--- src/rtl/exmem_skid_stage.sv ---
// EX/MEM pipeline register with a two-entry skid buffer.
// MAIN drives the MEM-side outputs; SKID catches one extra entry so that
// InReady can be a registered signal with no combinational path from
// OutReady. Entries leave strictly in acceptance order.
module exmem_skid_stage #(
  parameter int DATA_W = 32,
  parameter int REG_W  = 5,
  parameter int WB_W   = 2
) (
  input  logic              Clk,
  input  logic              Rst,
  input  logic              Flush,
  input  logic              InValid,
  output logic              InReady,
  input  logic [WB_W-1:0]   WB,
  input  logic [3:0]        M,
  input  logic              Zero,
  input  logic [DATA_W-1:0] ALUResult,
  input  logic [DATA_W-1:0] ReadData2,
  input  logic [REG_W-1:0]  WriteRegister,
  output logic              OutValid,
  input  logic              OutReady,
  output logic [WB_W-1:0]   WBOut,
  output logic              MemReadOut,
  output logic              MemWriteOut,
  output logic              ZeroOut,
  output logic [1:0]        LoadStoreOut,
  output logic [DATA_W-1:0] ALUResultOut,
  output logic [DATA_W-1:0] ReadData2Out,
  output logic [REG_W-1:0]  WriteRegisterOut,
  output logic [1:0]        Occupancy
);

  // One pipeline entry: every field carried from EX to MEM.
  typedef struct packed {
    logic [WB_W-1:0]   wb;
    logic [3:0]        m;
    logic              zero;
    logic [DATA_W-1:0] alu;
    logic [DATA_W-1:0] rd2;
    logic [REG_W-1:0]  wr;
  } entry_t;

  // Held-entry state; SKID valid without MAIN valid is never entered.
  typedef enum logic [1:0] {
    S_EMPTY = 2'd0,
    S_ONE   = 2'd1,
    S_FULL  = 2'd2
  } state_t;

  state_t state;
  entry_t in_entry;
  entry_t main_q;
  entry_t skid_q;
  logic   main_valid;
  logic   skid_valid;
  logic   in_ready_q;
  logic   accept;
  logic   pop;

  assign in_entry = '{wb: WB, m: M, zero: Zero, alu: ALUResult,
                      rd2: ReadData2, wr: WriteRegister};

  // Handshakes: both terms come from registers or upstream/downstream inputs,
  // never from each other, so InReady stays free of OutReady.
  assign accept = InValid && in_ready_q;
  assign pop    = main_valid && OutReady;

  // Control FSM plus MAIN entry; Flush outranks every transfer.
  // NOTE: sequential state uses non-blocking assignments so every register
  // samples pre-edge values regardless of statement order.
  always_ff @(posedge Clk or posedge Rst) begin
    if (Rst) begin
      state      <= S_EMPTY;
      main_valid <= 1'b0;
      skid_valid <= 1'b0;
      in_ready_q <= 1'b1;
      main_q     <= '0;
    end else if (Flush) begin
      state      <= S_EMPTY;
      main_valid <= 1'b0;
      skid_valid <= 1'b0;
      in_ready_q <= 1'b1;
    end else begin
      case (state)
        S_EMPTY: begin
          if (accept) begin
            main_q     <= in_entry;
            main_valid <= 1'b1;
            state      <= S_ONE;
          end
        end
        S_ONE: begin
          if (accept && pop) begin
            main_q <= in_entry;
          end else if (accept) begin
            skid_valid <= 1'b1;
            in_ready_q <= 1'b0;
            state      <= S_FULL;
          end else if (pop) begin
            main_valid <= 1'b0;
            state      <= S_EMPTY;
          end
        end
        S_FULL: begin
          if (pop) begin
            main_q     <= skid_q;
            skid_valid <= 1'b0;
            in_ready_q <= 1'b1;
            state      <= S_ONE;
          end
        end
        default: begin
          state      <= S_EMPTY;
          main_valid <= 1'b0;
          skid_valid <= 1'b0;
          in_ready_q <= 1'b1;
        end
      endcase
    end
  end

  // SKID payload captures the entry that arrives while MAIN is stalled.
  // NOTE: SKID data is deliberately not reset; it never reaches the outputs
  // and is only read when skid_valid (which is reset) says it is meaningful.
  always_ff @(posedge Clk) begin
    if (!Flush && (state == S_ONE) && accept && !pop) begin
      skid_q <= in_entry;
    end
  end

  assign InReady  = in_ready_q;
  assign OutValid = main_valid;
  assign Occupancy = {1'b0, main_valid} + {1'b0, skid_valid};

  // Control fields that would cause side effects are forced to zero in a
  // bubble; pure data fields simply keep the last MAIN contents.
  assign WBOut            = main_valid ? main_q.wb   : '0;
  assign MemReadOut       = main_valid && main_q.m[0];
  assign MemWriteOut      = main_valid && main_q.m[1];
  assign LoadStoreOut     = main_q.m[3:2];
  assign ZeroOut          = main_q.zero;
  assign ALUResultOut     = main_q.alu;
  assign ReadData2Out     = main_q.rd2;
  assign WriteRegisterOut = main_q.wr;

  // Structural invariants of the two-entry buffer.
  a_skid_implies_main : assert property (@(posedge Clk) disable iff (Rst)
    skid_valid |-> main_valid);
  a_ready_matches_state : assert property (@(posedge Clk) disable iff (Rst)
    in_ready_q == (state != S_FULL));
  a_valid_matches_state : assert property (@(posedge Clk) disable iff (Rst)
    main_valid == (state != S_EMPTY));

endmodule

--- config.mk ---
export PLATFORM = ihp-sg13g2
export DESIGN_NAME = exmem_skid_stage
export DESIGN_NICKNAME = d
export VERILOG_FILES = /design/src/rtl/exmem_skid_stage.sv
export SDC_FILE = /design/constraint.sdc
export NUM_CORES = 1
export LEC_CHECK = 0
export BUFFER_PORTS_ARGS = -buffer_cell sg13g2_buf_2
export CAP_MARGIN = 10
export CORE_MARGIN = 30
export CORE_UTILIZATION = 30
export DETAILED_ROUTE_END_ITERATION = 8
export RECOVER_POWER = 100
export SETUP_SLACK_MARGIN = 0.1
export SLEW_MARGIN = 0
export SYNTH_ARGS = -nofsm -noshare
export SYNTH_HDL_FRONTEND = slang
export SYNTH_SLANG_ARGS = --single-unit
--- constraint.sdc ---
create_clock -name Clk -period 2.1 [get_ports Clk]
set_input_delay 0.315 -clock Clk [delete_from_list [all_inputs] [get_ports Clk]]
set_output_delay 0.315 -clock Clk [all_outputs]
set_load 0.02 [all_outputs]
# == Yosys cells after proc, flatten, opt, wreduce, memory -nomap -nowiden ==
# Index checks and enable logic that the tools add are counted.
# word_totals
ff_bits,157
latch_bits,0
ram_bits,0
mem_bits_ro,0
input_bits,81
output_inout_bits,80
word_cells,74
n_memories,0
# op_classes
addsub,1
multipliers,0
n_div,0
magnitude_cmp,0
eq_ne,14
n_shift,0
mux,26
bitwise_logic,1
reduce_logical,16
# ops
op,n
$mux 76,3
$pmux 76 s3,1
$ne 3x3->1 const B,6
$mux 2,7
$mux 1,11
$ne 2x2->1 const B,5
$reduce_and 5->1,2
$pmux 1 s3,3
$logic_and 1x1->1,8
$reduce_and 4->1,2
$pmux 2 s3,1
$ne 4x4->1 const B,1
$reduce_bool 3->1,1
$add 1x1->2,1
$eq 2x1->1 const B,1
$eq 2x2->1 const B,1
$logic_not 1->1,2
$logic_not 2->1,1
$not 1->1,1

# == Logic depth before layout (Yosys ltp) ==
# depth
depth_word,6
mapped_depth,9
depth_no_buf,4

# == Worst setup path after synthesis ==
# OpenSTA, ideal clock, no wires.
# synth_timing
path_type,reg2reg
start,"register main_valid, in the netlist OutValid"
end,register skid_q[31] in the netlist's numbering
setup_ns,0.118
arrival_ns,1.060
t_required_ns,1.982
slack_ns,0.923
path_stages_with_launch,9
n_path_buf,4
synth_period_minus_slack_ns,1.177
cell_sequence,dfrbpq_1 -> buf_8 -> nand2_2 -> nand4_1 -> or3_1 -> buf_4 -> buf_16 -> buf_16 -> mux2_1
# synth_between
elab_chain_cells,3
# synth_rtl
item,line,text
start: declaration,55,logic main_valid;
start signal: assignment,75,main_valid <= 1'b0;
start signal: assignment,81,main_valid <= 1'b0;
start signal: assignment,89,main_valid <= 1'b1;
$logic_and 1x1->1,67,assign pop = main_valid && OutReady;
$logic_not 1->1,127,if (!Flush && (state == S_ONE) && accept && !pop) begin
$logic_and 1x1->1,127,
end signal: assignment,128,skid_q <= in_entry;
end: declaration,54,entry_t skid_q;
# Every way passes these cells.
# A chain may end at the register's enable or synchronous reset.

# == Final worst setup path ==
# layout_timing
start,"register main_valid, in the netlist OutValid"
end,register skid_q[38] in the netlist's numbering
# The elaborated chain is that of the path after synthesis.

==> flow_metrics.tcl <==
set metrics [dict create \
    synthXorXnorAreaFrac 0.00109 \
    intPower_uw 9040 \
    clk_pin_slew_worst_paths_ns 0.02 \
    dieArea_um2 73200 \
    fmax_ghz 0.600 \
    synth_comb_area_leader "multiplexers" \
    start_util 0.304 \
    switching_share 0.202 \
    fin_skew_ns 0.0141 \
    worstSetupEndpointType "flop" \
    hold_buffers 0 \
    final.fill_count 2672 \
    power_density_nw_per_um2 709 \
    synth-compound-area-share 0.00819 \
    area_delta_synth_final_pct 20.1 \
    grt_start_max_net_pins 17 \
    finalSetupTns_ns 0 \
    clk_latency_ns 0.38 \
    cts.repair.resized 0 \
    grt-ovfl-total 0 \
    routedWlPerCell_um 33.8 \
    yosys_warnings 1 \
    pwr-share-comb 0.163 \
    numCtsBuffers 49 \
    arrival_ns 1.92 \
    crit_fanout 8 \
    final_nets 847 \
    crit_top_cell "buf_1" \
    first_pass_iters 6 \
    finalSetupViolations 0 \
    die_h_um 271 \
    start_kind "flop" \
    grt_pass1_vias 4883 \
    drt_wl_total_um 25900 \
    grt_pass1_wl_um 37700 \
    power_frac_clock 0.289 \
    yosys-mux-area-fraction 0.312 \
    drtAntennaViolNets 0 \
    clock_sinks 157 \
    ios 161 \
    worst-setup-path-type "reg -> reg" \
    hpwl_um 20400 \
    cpPeakStageDelay_ns 0.27 \
    clock_path_buffers 3 \
    rsz0062_at_grt "false" \
    num_antenna_cells 0 \
    hold_viol_final 0 \
    max-cap-violations 0 \
    drive_gt1_frac 0.169 \
    ys_ff_latch 157 \
    grt_use_total 0.0471 \
    finalCritPeriodShare 0.794 \
    p_leak_uw 1.85 \
    vias 4260 \
    cts_max_level 5 \
    post_synth.cell_area_avg_um2 25.3 \
    synthDistinctLibCells 24 \
    drv_fanout 1 \
    tritoncts "built" \
    final-max-slew-violation-count 0 \
    status "finished with violations" \
    vdd_drop_max_v 0.00775 \
    place.gp.congestion 0.522 \
    post-cts-setup-buffers 0 \
    port_buffers 160 \
    violations "fanout limit" \
    die_x_um 271 \
    tightest_slew_ns 0.274 \
    coreArea_um2 43700 \
    cts-root-buf "buf_8" \
    crit_buf_inv 2 \
    worstPathCellList "nand2_1, nand4_1, or3_1, buf_1, buf_1, mux2_1" \
    nWellTaps 0 \
    rows 55 \
    hold_class "in -> reg" \
    drt-initial-drc-count 140 \
    syn_inst 526 \
    routed_via_density 5.55 \
    reg2reg_slack_ns 0.43 \
    pwr-share-seq 0.547 \
    synthSimpleGateAreaFrac 0.0145 \
    fin_crit_ns 1.67 \
    max-slew-margin-rel 0.891 \
    crit_family "simple AND/OR/NAND/NOR gates" \
    cp_slowest_cell "buf_1" \
    synthesis.area_um2 13300 \
    cp.required_ns 2.35 \
    drc 0 \
    seq_area_frac_synth 0.578 \
    antenna_found_initial 0 \
    p_sw_uw 2280 \
    fin_util 0.365 \
]
[cell usage after synthesis, drive strengths merged]
cell    number  share of area
a221oi       2         0.0022
nor2         2         0.0011
dfrbpq     157           0.58
nand4        1        0.00082
inv          4         0.0016
and2         5         0.0034
o21ai        3         0.0020
buf        102          0.083
xor2         1         0.0011
nor3         1        0.00068
nand2b       2         0.0014
nand3        2         0.0014
a21o         2         0.0019
nor2b        1        0.00068
nand2        7         0.0041
a21oi        3         0.0020
tiehi        1        0.00055
mux2       229           0.31
or3          1        0.00096
[layout make-up]
class,count,area [um2],area share
Timing Repair Buffer,216,1710,0.107
Inverter,4,21.8,0.00136
Clock buffer,49,1500,0.0942
Clock inverter,3,16.3,0.00102
Sequential cell,157,7690,0.482
Tie cell,76,552,0.0345
Multi-Input combinational cell,262,4470,0.280
[final timing paths]
kind / endpoint / from / depth (start not counted)
worst min register to register: ReadData2Out[19] / ReadData2Out[19] / 1
worst max register to register: skid_q[38] / OutValid / 6
min in group asynchronous: main_q[75] / Rst / 2
worst min-delay path: skid_valid / Flush / 2
max in group asynchronous: skid_valid / Rst / 4
worst max-delay path: skid_q[38] / OutValid / 6
[flip-flops by register name (all words and copies together) (netlist names)]
name,cells
LoadStoreOut,2
ALUResultOut,32
InReady,1
skid_q,76
OutValid,1
WriteRegisterOut,5
state,2
skid_valid,1
ZeroOut,1
main_q,4
ReadData2Out,32
[kinds of logic after synthesis]
family,count (synthesis)
buf+inv,106
xor+xnor,1
compound gates,10
other cells,1
simple gates,22
flops,157
mux,229
[power by group through the flow]
stage | sequential, uW | clock, uW | combinational, uW
4_1_cts | 6230 | 3330 | 2030
2_1_floorplan | 6090 | 0 | 1580
3_3_place_gp | 6240 | 0 | 1990
5_1_grt | 6320 | 3470 | 2020
3_5_place_dp | 6260 | 0 | 2010
6_report | 6200 | 3270 | 1850
[cell usage in the layout, fill, tap and decap left out, types with 3 or more instances in the layout]
cell type,n
and2_1,5
buf_1,135
tiehi,76
buf_16,16
a21oi_1,3
nand2_1,7
mux2_1,229
buf_2,81
buf_8,33
inv_1,7
o21ai_1,3
dfrbpq_1,157
[stage by stage]
| stage | instance area (um2) | power [uW] | hold slack [ns] | std cells | setup WS, ns |
|---|---|---|---|---|---|
| 2_1_floorplan | 13800 | 7670 | 0.294 | 601 | 0.173 |
| 5_1_grt | 16000 | 11800 | 0.0734 | 767 | 0.295 |
| 3_3_place_gp | 14600 | 8230 | 0.308 | 715 | 0.558 |
| 3_5_place_dp | 14600 | 8270 | 0.309 | 715 | 0.524 |
| 4_1_cts | 16200 | 11600 | 0.0947 | 767 | 0.523 |
| 6_report | 16000 | 11300 | 0.128 | 767 | 0.433 |
[routing by layer]
layer   global-route usage  vias up  wire [um]
Metal4                   0        0         49
Metal3              0.0823       12      12500
Metal5                   0        -          0
Metal1                   -     2299          -
Metal2               0.109     1949      13400
Note: power is estimated with default switching activity, not from simulation.
